File: src/rtl/ika2151_pkg.sv
// Shared constants and types for the IKA2151 serial-output deserializer and
// its floating-point-to-PCM decoder.
package ika2151_pkg;

  localparam int unsigned FRAME_LEN = 16;
  localparam int unsigned MANT_W    = 10;
  localparam int unsigned EXP_W     = 3;
  localparam int unsigned PCM_W     = 16;
  localparam int unsigned MANT_LSB  = 3;
  localparam int unsigned EXP_LSB   = 13;

  typedef enum logic {
    CH_1 = 1'b0,
    CH_2 = 1'b1
  } ch_e;

endpackage

File: src/rtl/ika2151_so_deserializer_if.sv
// Decoded PCM output bus of the deserializer; master drives, slave observes.
interface ika2151_so_deserializer_if;
  import ika2151_pkg::*;

  logic signed [PCM_W-1:0] o_CH1;
  logic signed [PCM_W-1:0] o_CH2;
  logic                    o_CH1_VALID;
  logic                    o_CH2_VALID;
  logic                    o_FRAME_ERR;

  modport master (output o_CH1, o_CH2, o_CH1_VALID, o_CH2_VALID, o_FRAME_ERR);
  modport slave  (input  o_CH1, o_CH2, o_CH1_VALID, o_CH2_VALID, o_FRAME_ERR);

endinterface

File: src/rtl/ika2151_fp_decode.sv
// Combinational YM3012-style float (10-bit mantissa, 3-bit exponent) to
// 16-bit signed linear PCM converter.
module ika2151_fp_decode
  import ika2151_pkg::*;
#(
  parameter bit ZERO_EXP_MUTE = 1'b1
) (
  input  logic        [MANT_W-1:0] i_mant,
  input  logic        [EXP_W-1:0]  i_exp,
  output logic signed [PCM_W-1:0]  o_pcm
);

  logic signed [MANT_W-1:0] w_m;
  logic signed [PCM_W-1:0]  w_ext;
  logic        [EXP_W-1:0]  w_sh;

  // Mantissa MSB is an inverted sign bit (offset binary).
  assign w_m   = {~i_mant[MANT_W-1], i_mant[MANT_W-2:0]};
  assign w_ext = {{(PCM_W-MANT_W){w_m[MANT_W-1]}}, w_m};
  assign w_sh  = i_exp - EXP_W'(1);

  always_comb begin
    o_pcm = w_ext;
    if (i_exp == '0) begin
      o_pcm = ZERO_EXP_MUTE ? '0 : w_ext;
    end else begin
      o_pcm = w_ext <<< w_sh;
    end
  end

endmodule

File: src/rtl/ika2151_so_deserializer.sv
// IKA2151 SO stream deserializer: frames words on SH1/SH2 falling edges and
// decodes them into per-channel PCM, two EMUCLK stages after the edge cycle.
module ika2151_so_deserializer
  import ika2151_pkg::*;
#(
  parameter bit ZERO_EXP_MUTE = 1'b1,
  parameter bit CHECK_FRAME   = 1'b1
) (
  input  logic                              i_EMUCLK,
  input  logic                              i_MRST_n,
  input  logic                              i_phi1_PCEN_n,
  input  logic                              i_SO,
  input  logic                              i_SH1,
  input  logic                              i_SH2,
  ika2151_so_deserializer_if.master         o_pcm
);

  logic                           w_en;
  logic                           w_fall1;
  logic                           w_fall2;
  logic                           w_edge;
  logic                           w_len_bad;
  logic [FRAME_LEN-1:MANT_LSB]    w_word;

  // Bits 0..2 of a word are don't-care, so only the upper bits are kept.
  logic [FRAME_LEN-1:MANT_LSB]    r_shift;
  logic                           r_prev_sh1;
  logic                           r_prev_sh2;
  logic [4:0]                     r_cnt;
  logic                           r_armed;

  logic                           r_s1_vld;
  ch_e                            r_s1_ch;
  logic [FRAME_LEN-1:MANT_LSB]    r_s1_word;
  logic                           r_s1_err;

  logic signed [PCM_W-1:0]        w_pcm;

  assign w_en      = ~i_phi1_PCEN_n;
  assign w_word    = {i_SO, r_shift[FRAME_LEN-1:MANT_LSB+1]};
  assign w_fall1   = w_en & r_prev_sh1 & ~i_SH1;
  assign w_fall2   = w_en & r_prev_sh2 & ~i_SH2;
  assign w_edge    = w_fall1 | w_fall2;
  assign w_len_bad = CHECK_FRAME && r_armed && (r_cnt != 5'(FRAME_LEN));

  always_ff @(posedge i_EMUCLK) begin
    if (!i_MRST_n) begin
      r_shift    <= '0;
      r_prev_sh1 <= 1'b0;
      r_prev_sh2 <= 1'b0;
      r_cnt      <= '0;
      r_armed    <= 1'b0;
      r_s1_vld   <= 1'b0;
      r_s1_ch    <= CH_1;
      r_s1_word  <= '0;
      r_s1_err   <= 1'b0;
    end else begin
      r_s1_vld <= 1'b0;
      if (w_en) begin
        r_shift    <= w_word;
        r_prev_sh1 <= i_SH1;
        r_prev_sh2 <= i_SH2;
        if (w_edge) begin
          r_cnt     <= 5'd1;
          r_armed   <= 1'b1;
          r_s1_vld  <= 1'b1;
          r_s1_word <= w_word;
          // Channel 1 wins a simultaneous edge; the collision is a framing error.
          r_s1_ch   <= w_fall1 ? CH_1 : CH_2;
          r_s1_err  <= w_len_bad | (w_fall1 & w_fall2);
        end else if (r_cnt != 5'd31) begin
          r_cnt <= r_cnt + 5'd1;
        end
      end
    end
  end

  ika2151_fp_decode #(
    .ZERO_EXP_MUTE (ZERO_EXP_MUTE)
  ) u_decode (
    .i_mant (r_s1_word[MANT_LSB +: MANT_W]),
    .i_exp  (r_s1_word[EXP_LSB  +: EXP_W]),
    .o_pcm  (w_pcm)
  );

  always_ff @(posedge i_EMUCLK) begin
    if (!i_MRST_n) begin
      o_pcm.o_CH1       <= '0;
      o_pcm.o_CH2       <= '0;
      o_pcm.o_CH1_VALID <= 1'b0;
      o_pcm.o_CH2_VALID <= 1'b0;
      o_pcm.o_FRAME_ERR <= 1'b0;
    end else begin
      o_pcm.o_CH1_VALID <= 1'b0;
      o_pcm.o_CH2_VALID <= 1'b0;
      if (r_s1_vld) begin
        if (r_s1_ch == CH_1) begin
          o_pcm.o_CH1       <= w_pcm;
          o_pcm.o_CH1_VALID <= 1'b1;
        end else begin
          o_pcm.o_CH2       <= w_pcm;
          o_pcm.o_CH2_VALID <= 1'b1;
        end
        if (r_s1_err) begin
          o_pcm.o_FRAME_ERR <= 1'b1;
        end
      end
    end
  end

endmodule

File: src/flat_wrapper.sv
// flat-port wrapper written by rule: the top's interface ports become plain ports
module ika2151_so_deserializer_flat import ika2151_pkg::*;
#(
  parameter bit ZERO_EXP_MUTE = 1'b1,
  parameter bit CHECK_FRAME   = 1'b1
)
  (i_EMUCLK, i_MRST_n, i_phi1_PCEN_n, i_SO, i_SH1, i_SH2, o_pcm_o_CH1, o_pcm_o_CH2, o_pcm_o_CH1_VALID, o_pcm_o_CH2_VALID, o_pcm_o_FRAME_ERR);
  ika2151_so_deserializer_if o_pcm_i ();
  input  logic i_EMUCLK;
  input  logic i_MRST_n;
  input  logic i_phi1_PCEN_n;
  input  logic i_SO;
  input  logic i_SH1;
  input  logic i_SH2;
  output wire logic [$bits(o_pcm_i.o_CH1)-1:0] o_pcm_o_CH1;
  output wire logic [$bits(o_pcm_i.o_CH2)-1:0] o_pcm_o_CH2;
  output wire logic [$bits(o_pcm_i.o_CH1_VALID)-1:0] o_pcm_o_CH1_VALID;
  output wire logic [$bits(o_pcm_i.o_CH2_VALID)-1:0] o_pcm_o_CH2_VALID;
  output wire logic [$bits(o_pcm_i.o_FRAME_ERR)-1:0] o_pcm_o_FRAME_ERR;
  assign o_pcm_o_CH1 = o_pcm_i.o_CH1;
  assign o_pcm_o_CH2 = o_pcm_i.o_CH2;
  assign o_pcm_o_CH1_VALID = o_pcm_i.o_CH1_VALID;
  assign o_pcm_o_CH2_VALID = o_pcm_i.o_CH2_VALID;
  assign o_pcm_o_FRAME_ERR = o_pcm_i.o_FRAME_ERR;
  ika2151_so_deserializer #(.ZERO_EXP_MUTE(ZERO_EXP_MUTE), .CHECK_FRAME(CHECK_FRAME)) u_core (.i_EMUCLK(i_EMUCLK), .i_MRST_n(i_MRST_n), .i_phi1_PCEN_n(i_phi1_PCEN_n), .i_SO(i_SO), .i_SH1(i_SH1), .i_SH2(i_SH2), .o_pcm(o_pcm_i));
endmodule
File: config.mk
export PLATFORM = ihp-sg13g2
export DESIGN_NAME = ika2151_so_deserializer_flat
export DESIGN_NICKNAME = d
export VERILOG_FILES = /design/src/rtl/ika2151_pkg.sv /design/src/rtl/ika2151_so_deserializer_if.sv /design/src/rtl/ika2151_fp_decode.sv /design/src/rtl/ika2151_so_deserializer.sv /design/src/flat_wrapper.sv
export SDC_FILE = /design/constraint.sdc
export NUM_CORES = 1
export LEC_CHECK = 0
export ABC_AREA = 1
export ABC_CLOCK_PERIOD_IN_PS = 1360
export BUFFER_PORTS_ARGS = -buffer_cell sg13g2_buf_4
export CORE_ASPECT_RATIO = 1.5
export CORE_MARGIN = 22
export CORE_UTILIZATION = 40
export CTS_BUF_LIST = sg13g2_buf_4
export CTS_CLUSTER_SIZE = 8
export DETAILED_ROUTE_END_ITERATION = 7
export GPL_TIMING_DRIVEN = 0
export SYNTH_ARGS = -nofsm -noshare
export SYNTH_HDL_FRONTEND = slang
export SYNTH_SLANG_ARGS = --single-unit
File: constraint.sdc
create_clock -name i_EMUCLK -period 1.36 [get_ports i_EMUCLK]
set_clock_uncertainty 0.15 [all_clocks]
set_input_delay 0.136 -clock i_EMUCLK [delete_from_list [all_inputs] [get_ports i_EMUCLK]]
set_output_delay 0.136 -clock i_EMUCLK [all_outputs]
set_load 0.05 [all_outputs]
==> flow_summary.yaml, run 1 <==
synthesis:
  synth-xor-area-share_pct: 0.942
  ys_types: 24
  ys_ff_latch: 71
  synth_comb_area_leader: "simple AND/OR/NAND/NOR gates"
  synthFlopType: "dfrbpq_1"
  ys_warn_count: 1
  yosys.area_share.simple_pct: 22.1
  netlist_area_um2: 6160
  synthCells: 401
  seq_area_frac_synth_pct: 56.4
  synth_compound_area_share_pct: 14.4
  avgSynthCellArea_um2: 15.4
  muxShareOfSynthArea_pct: 0
floorplanning:
  placementRows: 40
  tap_cells: 0
  fp.dieW_um: 145
  ios: 41
  start_util_pct: 40.4
  core-area_um2: 15200
  die_y_um: 196
  die-area_um2: 28500
sta:
  fin_crit_sh_pct: 96.6
  setup_viol: 0
  timing.setup.tns_ps: 0
  finalHoldViolCount: 0
  fmax_ghz: 0.761
  drv_fanout: 1
  worstMarginPinSlew_ps: 220
  hold-worst-slack_ps: 14.8
  rsz0062_at_grt: "no"
  fin_crit_ps: 1310
  slew_headroom_pct: 91.2
  slew_violations: 0
place:
  dp_cells: 531
  gp_congestion: 0.502
  dpl.hpwl_um: 9490
  dpl_cell_area_um2: 7380
  port_buffers: 38
critical_path:
  reg2reg_from: "u_core.r_s1_word[13]"
  path_class: "reg -> reg"
  cp_max_fo: 8
  crit_chain: "buf_8 > nor2_2 > xnor2_1 > buf_2 > buf_4 > nand3_1 > nand2_1 > nor2_1 > nor2_1"
  rrSetupSlack_ps: 50
  slowest_stage: "dfrbpq_1"
  reg2reg_depth: 9
  start_kind: "flop"
  max_stage_delay_ps: 190
  critPathMostFrequentCell: "nor2_1"
  timing.rr.end: "u_core.o_pcm.o_CH2[7]"
  cp_data_arrival_time_ps: 1330
  end_kind: "flop"
  cp.required_ps: 1380
cells_and_area:
  fin_area_um2: 7900
  fin_nets: 569
  syn2layout_area_growth_pct: 28.3
  antenna_cells: 0
  final_cells: 570
  fillers: 898
  final_cell_mix: "82 x nand2_1, 71 x dfrbpq_1, 71 x tiehi"
  layout.cells.most_common: "nand2_1"
  drive_gt1_share_pct: 12.8
drt:
  postRouteAntennaNets: 0
  drt_pass1_iterations: 4
  finalWirelength_um: 12000
  dr_total_vias: 3067
  wl_per_cell_um: 21.0
  top_layer: "Metal4"
  vias_per_cell: 5.38
  route.detailed.drc: 0
  dr_wl_metal4_um: 447
  initialDrtViolationCount: 182
  route.metal3.wl_um: 4240
  metal2_length_um: 7270
clock_tree:
  cts.sinks: 71
  clkTransAtPathRegs_ps: 50
  cts_tree: "done"
  insertion_delay_ps: 290
  clock_path_buffers: 2
  numCtsBuffers: 17
  htreeDepth: 4
  cts_root_buf: "buf_4"
worst_hold_path:
  hp-start: "i_phi1_PCEN_n"
  hold_depth: 4
  worstHoldEndpoint: "u_core.r_s1_vld"
  hold_path.class: "in -> reg"
global_route:
  grt_pass1_vias: 2995
  grt_pass1_wl_um: 19100
  grtUsageTotal_pct: 6.01
  grt_max_degree: 17
  overflow: 0
  grt_antenna_before_repair: 0
power_and_ir_drop:
  switching_share_pct: 17.2
  clockPowerShare_pct: 23.3
  power.density_nw_per_um2: 532
  ir_drop_v: 0.00360
  seqPwrFrac_pct: 69.6
  power_leakage_nw: 493
  power_mw: 4.20
  power.switching_mw: 0.723
  comb_power_share_pct: 7.2
  intPower_mw: 3.48
outcome:
  violations: "max-fanout violations"
  status: "finished with violations"
job:
  drv_cap: 0
synthesized netlist by cell type (2+ instances only):
cell type / number / area share [%]
nand3_1: 24 / 3.5
inv_2: 2 / 0.24
nand4_1: 3 / 0.53
xnor2_1: 3 / 0.71
nor2_2: 4 / 0.71
inv_1: 32 / 2.8
nand2b_1: 3 / 0.44
a21oi_1: 30 / 4.4
nor3_1: 4 / 0.59
nand2_1: 83 / 9.8
buf_1: 16 / 1.9
a21o_1: 2 / 0.41
o21ai_1: 62 / 9.1
dfrbpq_1: 71 / 56
nor2_1: 51 / 6.0
buf_8: 2 / 0.77
nand2_2: 2 / 0.35
layout make-up:
cell class                 count  area (µm²)  area share, %
sequential                    71        3480           44.0
multi-input combinational    275        2310           29.2
timing repair buffer          73         934           11.8
tie                           71         515           6.52
clock buffer                  17         247           3.12
inverter                      35         200           2.53
buffer                        19         172           2.18
clock inverter                 9        49.0          0.620
power by group through the flow:
| stage | registers, mW | clock network [mW] | logic [mW] |
|---|---|---|---|
| floorplan | 2.98 | 0 | 0.153 |
| global placement | 2.96 | 0 | 0.256 |
| detailed placement | 2.96 | 0 | 0.271 |
| CTS | 2.92 | 1.01 | 0.294 |
| global route | 2.93 | 1.10 | 0.335 |
| finish | 2.92 | 0.979 | 0.301 |
worst max-delay path: cells and delay by family (launching register included):
kind / cells / cell delay [ps]
buffers and inverters: 3 / 330
AND/OR/NAND/NOR: 5 / 410
XOR/XNOR: 1 / 120
flip-flops: 1 / 190
what timing repair did:
action / CTS / global route
pin swaps: 1 / 1
endpoints found under the setup margin: 13 / 38
endpoints found under the hold margin: 12 / 0
gates resized for setup: 1 / 8
hold buffers: 11 / 0
gates cloned: 0 / 0
setup buffers: 1 / 1
flip-flops by register name, indices dropped and copies added (netlist names), 5 cells and up:
name	cells
u_core.r_cnt	5
u_core.o_pcm.o_CH1	16
u_core.r_s1_word	13
u_core.o_pcm.o_CH2	16
u_core.r_shift	12
worst max path at each step:
stage                              start                endpoint  cells after the start
finish              u_core.r_s1_word[13]   u_core.o_pcm.o_CH2[7]                      9
global route        u_core.r_s1_word[13]   u_core.o_pcm.o_CH2[7]                      9
CTS                 u_core.r_s1_word[13]  u_core.o_pcm.o_CH1[15]                     10
detailed placement  u_core.r_s1_word[13]   u_core.o_pcm.o_CH2[7]                      9
global placement    u_core.r_s1_word[14]   u_core.o_pcm.o_CH2[7]                      6
floorplan           u_core.r_s1_word[13]  u_core.o_pcm.o_CH1[10]                      7
logic make-up after synthesis:
logic type / after synthesis
and+or+nand+nor: 175
AOI/OAI and AO/OA: 96
DFF: 71
buffers and inverters: 54
xor gates and xnor gates: 4
other: 1
layer usage:
layer	vias to the layer above	track usage, %
Metal5	-	0
Metal4	0	0.0974
Metal3	81	7.89
Metal2	1357	17.3
Metal1	1629	-
stage by stage:
stage	setup WS, ps	utilization [%]
2_1_floorplan	243	-
3_3_place_gp	34.7	47.4
3_5_place_dp	-91.3	48.4
4_1_cts	3.77	51.6
5_1_grt	2.97	51.9
6_report	46.2	51.9
Power figures use the tool's default switching activity.
==> run 2: changes to the inputs <==
--- a/config.mk
+++ b/config.mk
@@ -15,6 +15,7 @@
 export CTS_CLUSTER_SIZE = 8
 export DETAILED_ROUTE_END_ITERATION = 7
 export GPL_TIMING_DRIVEN = 0
+export PLACE_DENSITY = 0.61
 export SYNTH_ARGS = -nofsm -noshare
 export SYNTH_HDL_FRONTEND = slang
 export SYNTH_SLANG_ARGS = --single-unit
==> run 2 against run 1 <==
Effect of this change:
- the flow still finishes with violations (max-fanout violations)
- utilization grew 0.21 points
- wire length down 1.8%
- critical path type unchanged
- critical endpoint is now u_core.r_cnt[2]
- design area grew 0.41%
==> flow_summary.yaml, run 2 (synthesis results as in run 1) <==
outcome:
  status: "finished with violations"
  violations: "max-fanout violations"
power_and_ir_drop:
  ir_drop_v: 0.0106
  comb_power_share_pct: 7.2
  seqPwrFrac_pct: 69.8
  intPower_mw: 3.48
  clockPowerShare_pct: 23.0
  power.density_nw_per_um2: 528
  power.switching_mw: 0.708
  power_mw: 4.19
  switching_share_pct: 16.9
  power_leakage_nw: 490
drt:
  route.detailed.drc: 0
  dr_total_vias: 3002
  route.metal3.wl_um: 4240
  drt_pass1_iterations: 4
  vias_per_cell: 5.26
  metal2_length_um: 7050
  wl_per_cell_um: 20.6
  initialDrtViolationCount: 123
  postRouteAntennaNets: 0
  dr_wl_metal4_um: 446
  finalWirelength_um: 11700
sta:
  fmax_ghz: 0.775
  worstMarginPinSlew_ps: 221
  slew_headroom_pct: 91.2
  setup_viol: 0
  finalHoldViolCount: 0
  rsz0062_at_grt: "yes"
  slew_violations: 0
  drv_fanout: 1
  fin_crit_ps: 1290
  timing.setup.tns_ps: 0
  fin_crit_sh_pct: 94.8
  hold-worst-slack_ps: 19.3
  setup_slack_ps: 70.1
clock_tree:
  clock_path_buffers: 2
  cts_root_buf: "buf_4"
  cts.sinks: 71
  htreeDepth: 4
  numCtsBuffers: 17
  clkTransAtPathRegs_ps: 40
  cts_tree: "done"
  insertion_delay_ps: 290
place:
  dp_cells: 531
  dpl.hpwl_um: 9430
  gp_congestion: 0.501
  dpl_cell_area_um2: 7380
  pre_cts_slack_ps: -59.1
  port_buffers: 38
cells_and_area:
  layout.cells.most_common: "nand2_1"
  fillers: 901
  final_cells: 571
  final_util_pct: 52.1
  fin_nets: 570
  syn2layout_area_growth_pct: 28.8
  antenna_cells: 0
  final_cell_mix: "81 x nand2_1, 71 x tiehi, 69 x dfrbpq_1"
  top_regs: "u_core.o_pcm.o_CH1 x16, u_core.o_pcm.o_CH2 x16, u_core.r_s1_word x13"
  multi_input_area_um2: 2320
  drive_gt1_share_pct: 13.7
  fin_area_um2: 7940
  area.sequential_um2: 3480
global_route:
  grtUsageTotal_pct: 5.95
  overflow: 0
  grt_antenna_before_repair: 0
  grt_pass1_vias: 3050
  grt_max_degree: 17
  grt_pass1_wl_um: 18800
critical_path:
  cp_data_arrival_time_ps: 1310
  cp_max_fo: 3
  cp.required_ps: 1380
  path_class: "reg -> reg"
  end_kind: "flop"
  start_kind: "flop"
floorplanning:
  ios: 41
  die_y_um: 196
  die-area_um2: 28500
  start_util_pct: 40.4
  tap_cells: 0
  fp.dieW_um: 145
  placementRows: 40
  core-area_um2: 15200
job:
  drv_cap: 0
worst_hold_path:
  hold_path.class: "in -> reg"
run 2: changes by cell type in the layout (fill, tap and decap cells not counted):
cell           delta
dfrbpq_1          -2
nor3_2            +1
nand2_2           +1
nand2_1           -1
dfrbpq_2          +2
nor3_1            -1
buf_2             +1
dlygate4sd3_1     +1
buf_1             -1
run 2: what timing repair did:
item	CTS	global route
gates resized for setup	2	12
setup buffers	1	1
endpoints found under the setup margin	14	20
hold buffers	12	0
pin swaps	1	3
endpoints found under the hold margin	12	0
run 2: worst paths after layout:
| check | from | to | slack (ps) | cells past startpoint |
|---|---|---|---|---|
| setup reg to reg | u_core.r_cnt[2] | u_core.r_cnt[2] | 70 | 7 |
| setup / recovery | u_core.r_cnt[2] | u_core.r_cnt[2] | 70 | 7 |
| hold reg to reg | u_core.r_s1_word[8] | u_core.r_s1_word[8] | 140 | 2 |
| hold / removal | i_MRST_n | u_core.o_pcm.o_CH1[7] | 20 | 4 |
run 2: power by group through the flow:
stage	logic [mW]	registers [mW]	clock network (mW)
floorplan	0.153	2.98	0
global placement	0.256	2.96	0
detailed placement	0.270	2.96	0
CTS	0.294	2.92	1.00
global route	0.335	2.93	1.09
finish	0.300	2.93	0.966
run 2: routing by layer:
layer / part of all wire, % / GRT usage [%] / vias to the layer above
Metal5: 0 / 0 / -
Metal4: 3.8 / 0.243 / 0
Metal1: - / - / 1636
Metal2: 60 / 17.3 / 1303
Metal3: 36 / 7.56 / 63
run 2: worst max-delay path, stage by stage (launching register included):
cell and delay (ps):
dfrbpq_1 200, nand3_1 100, nor3_2 100, nor2_1 50
dlygate4sd3_1 400, nand2_1 40, nand2_1 50, a21oi_1 70
run 2: layout make-up:
type,count,share of cell area [%]
inverters,35,2.51
clock buffers,17,3.11
repair buffers,74,12.0
tie cells,71,6.49
multi-input cells,275,29.2
clock inverters,9,0.617
plain buffers,19,2.17
flip-flops and latches,71,43.9
==> run 3: changes to the inputs <==
==> constraint.sdc (replaced) <==
create_clock -name i_EMUCLK -period 1.36 [get_ports i_EMUCLK]
set_clock_uncertainty 0.15 [all_clocks]
set_input_delay 0.272 -clock i_EMUCLK [delete_from_list [all_inputs] [get_ports i_EMUCLK]]
set_output_delay 0.272 -clock i_EMUCLK [all_outputs]
set_load 0.05 [all_outputs]
==> run 3 against run 2 <==
Effect of this change:
- the flow still finishes with violations (max-fanout violations)
- sequential cell count did not move
- critical path depth rose by 2
- largest power group unchanged
- maximum frequency rose by 1.9%
- clock power barely moved
- largest cell class unchanged
- via count fell by 2.3%
- setup slack improved by 24 ps
==> flow_summary.yaml, run 3 (synthesis results as in run 1) <==
sta:
  finalHoldViolCount: 0
  fin_crit_ps: 1270
  setup_viol: 0
  timing.setup.tns_ps: 0
  setup_slack_ps: 94.5
  drv_fanout: 1
  fmax_ghz: 0.790
  slew_headroom_pct: 91.2
  hold-worst-slack_ps: 40.8
  fin_crit_sh_pct: 93.1
  worstMarginPinSlew_ps: 221
  slew_violations: 0
place:
  dpl_cell_area_um2: 7380
  dp_cells: 531
  port_buffers: 38
  gp_congestion: 0.501
  dpl.hpwl_um: 9430
  pre_cts_slack_ps: -126
floorplanning:
  placementRows: 40
  fp.dieW_um: 145
  ios: 41
  die-area_um2: 28500
  core-area_um2: 15200
  tap_cells: 0
  start_util_pct: 40.4
  die_y_um: 196
drt:
  drt_pass1_iterations: 4
  finalWirelength_um: 11600
  initialDrtViolationCount: 115
  route.detailed.drc: 0
  dr_total_vias: 2933
  postRouteAntennaNets: 0
  wl_per_cell_um: 20.7
  vias_per_cell: 5.23
global_route:
  grt_pass1_vias: 2988
  grt_max_degree: 17
  grt_pass1_wl_um: 18500
  grt_antenna_before_repair: 0
  grtUsageTotal_pct: 5.86
  overflow: 0
cells_and_area:
  fin_area_um2: 7760
  layout.cells.most_common: "nand2_1"
  drive_gt1_share_pct: 13.5
  final_cell_mix: "81 x nand2_1, 71 x dfrbpq_1, 71 x tiehi"
  final_cells: 561
  syn2layout_area_growth_pct: 26.0
  antenna_cells: 0
  fin_nets: 560
  top_regs: "u_core.o_pcm.o_CH1 x16, u_core.o_pcm.o_CH2 x16, u_core.r_s1_word x13"
  fillers: 909
  final_util_pct: 50.9
job:
  drv_cap: 0
power_and_ir_drop:
  power.density_nw_per_um2: 537
  power_mw: 4.17
  ir_drop_v: 0.0106
  power_leakage_nw: 499
critical_path:
  cp_max_fo: 8
  end_kind: "flop"
  path_class: "reg -> reg"
  cp_data_arrival_time_ps: 1290
  reg2reg_depth: 9
  cp.required_ps: 1380
  start_kind: "flop"
clock_tree:
  cts_root_buf: "buf_4"
  numCtsBuffers: 17
  cts_tree: "done"
  insertion_delay_ps: 290
  htreeDepth: 4
  clkTransAtPathRegs_ps: 40
  cts.sinks: 71
  clock_path_buffers: 2
outcome:
  status: "finished with violations"
  violations: "max-fanout violations"
worst_hold_path:
  hold_path.class: "in -> reg"
  hold_depth: 3
run 3: cell count changes in the layout (fill, tap and decap cells not counted), sizes merged:
cell         previous run  this run
dlygate4sd3            12         2
run 3: power by group:
part           total (mW)  internal [mW]  switching, mW
clock network       0.967          0.474          0.492
logic               0.282         0.0927          0.190
registers            2.92           2.90         0.0250
total                4.17           3.47          0.707
run 3: final cells by class:
cell class                 instances  area, µm²  share of cell area [%]
multi-input combinational        275       2310                    29.8
clock buffer                      17        247                    3.18
inverter                          35        200                    2.57
clock inverter                     9       49.0                   0.631
buffer                            19        172                    2.22
timing repair buffer              64        791                    10.2
sequential                        71       3480                    44.8
tie                               71        515                    6.64
run 3: metal layers:
layer	wire length (µm)	track usage (%)
Metal5	0	0
Metal4	378	0.243
Metal3	4180	7.45
Metal2	7050	17.0
run 3: worst paths after layout:
| path | from | to | slack [ps] |
|---|---|---|---|
| hold reg to reg | u_core.r_s1_word[8] | u_core.r_s1_word[8] | 140 |
| hold / removal | i_phi1_PCEN_n | u_core.r_shift[5] | 40 |
| setup / recovery | u_core.r_s1_word[13] | u_core.o_pcm.o_CH1[4] | 90 |
| setup reg to reg | u_core.r_s1_word[13] | u_core.o_pcm.o_CH1[4] | 90 |
run 3: what timing repair did:
item | CTS | global route
resized for setup | 2 | 10
hold buffers | 2 | 0
pin swaps | 1 | 2
hold endpoints to repair | 2 | 0
setup endpoints to repair | 14 | 16
setup buffers | 1 | 1
run 3: worst max-delay path: stages, from the launching register on:
cell and delay (ps):
dfrbpq_1 190, buf_8 90, nor2_2 90, xnor2_1 120, buf_2 110, buf_4 120
nand3_1 110, nand2_1 70, nor2_1 40, nor2_1 50
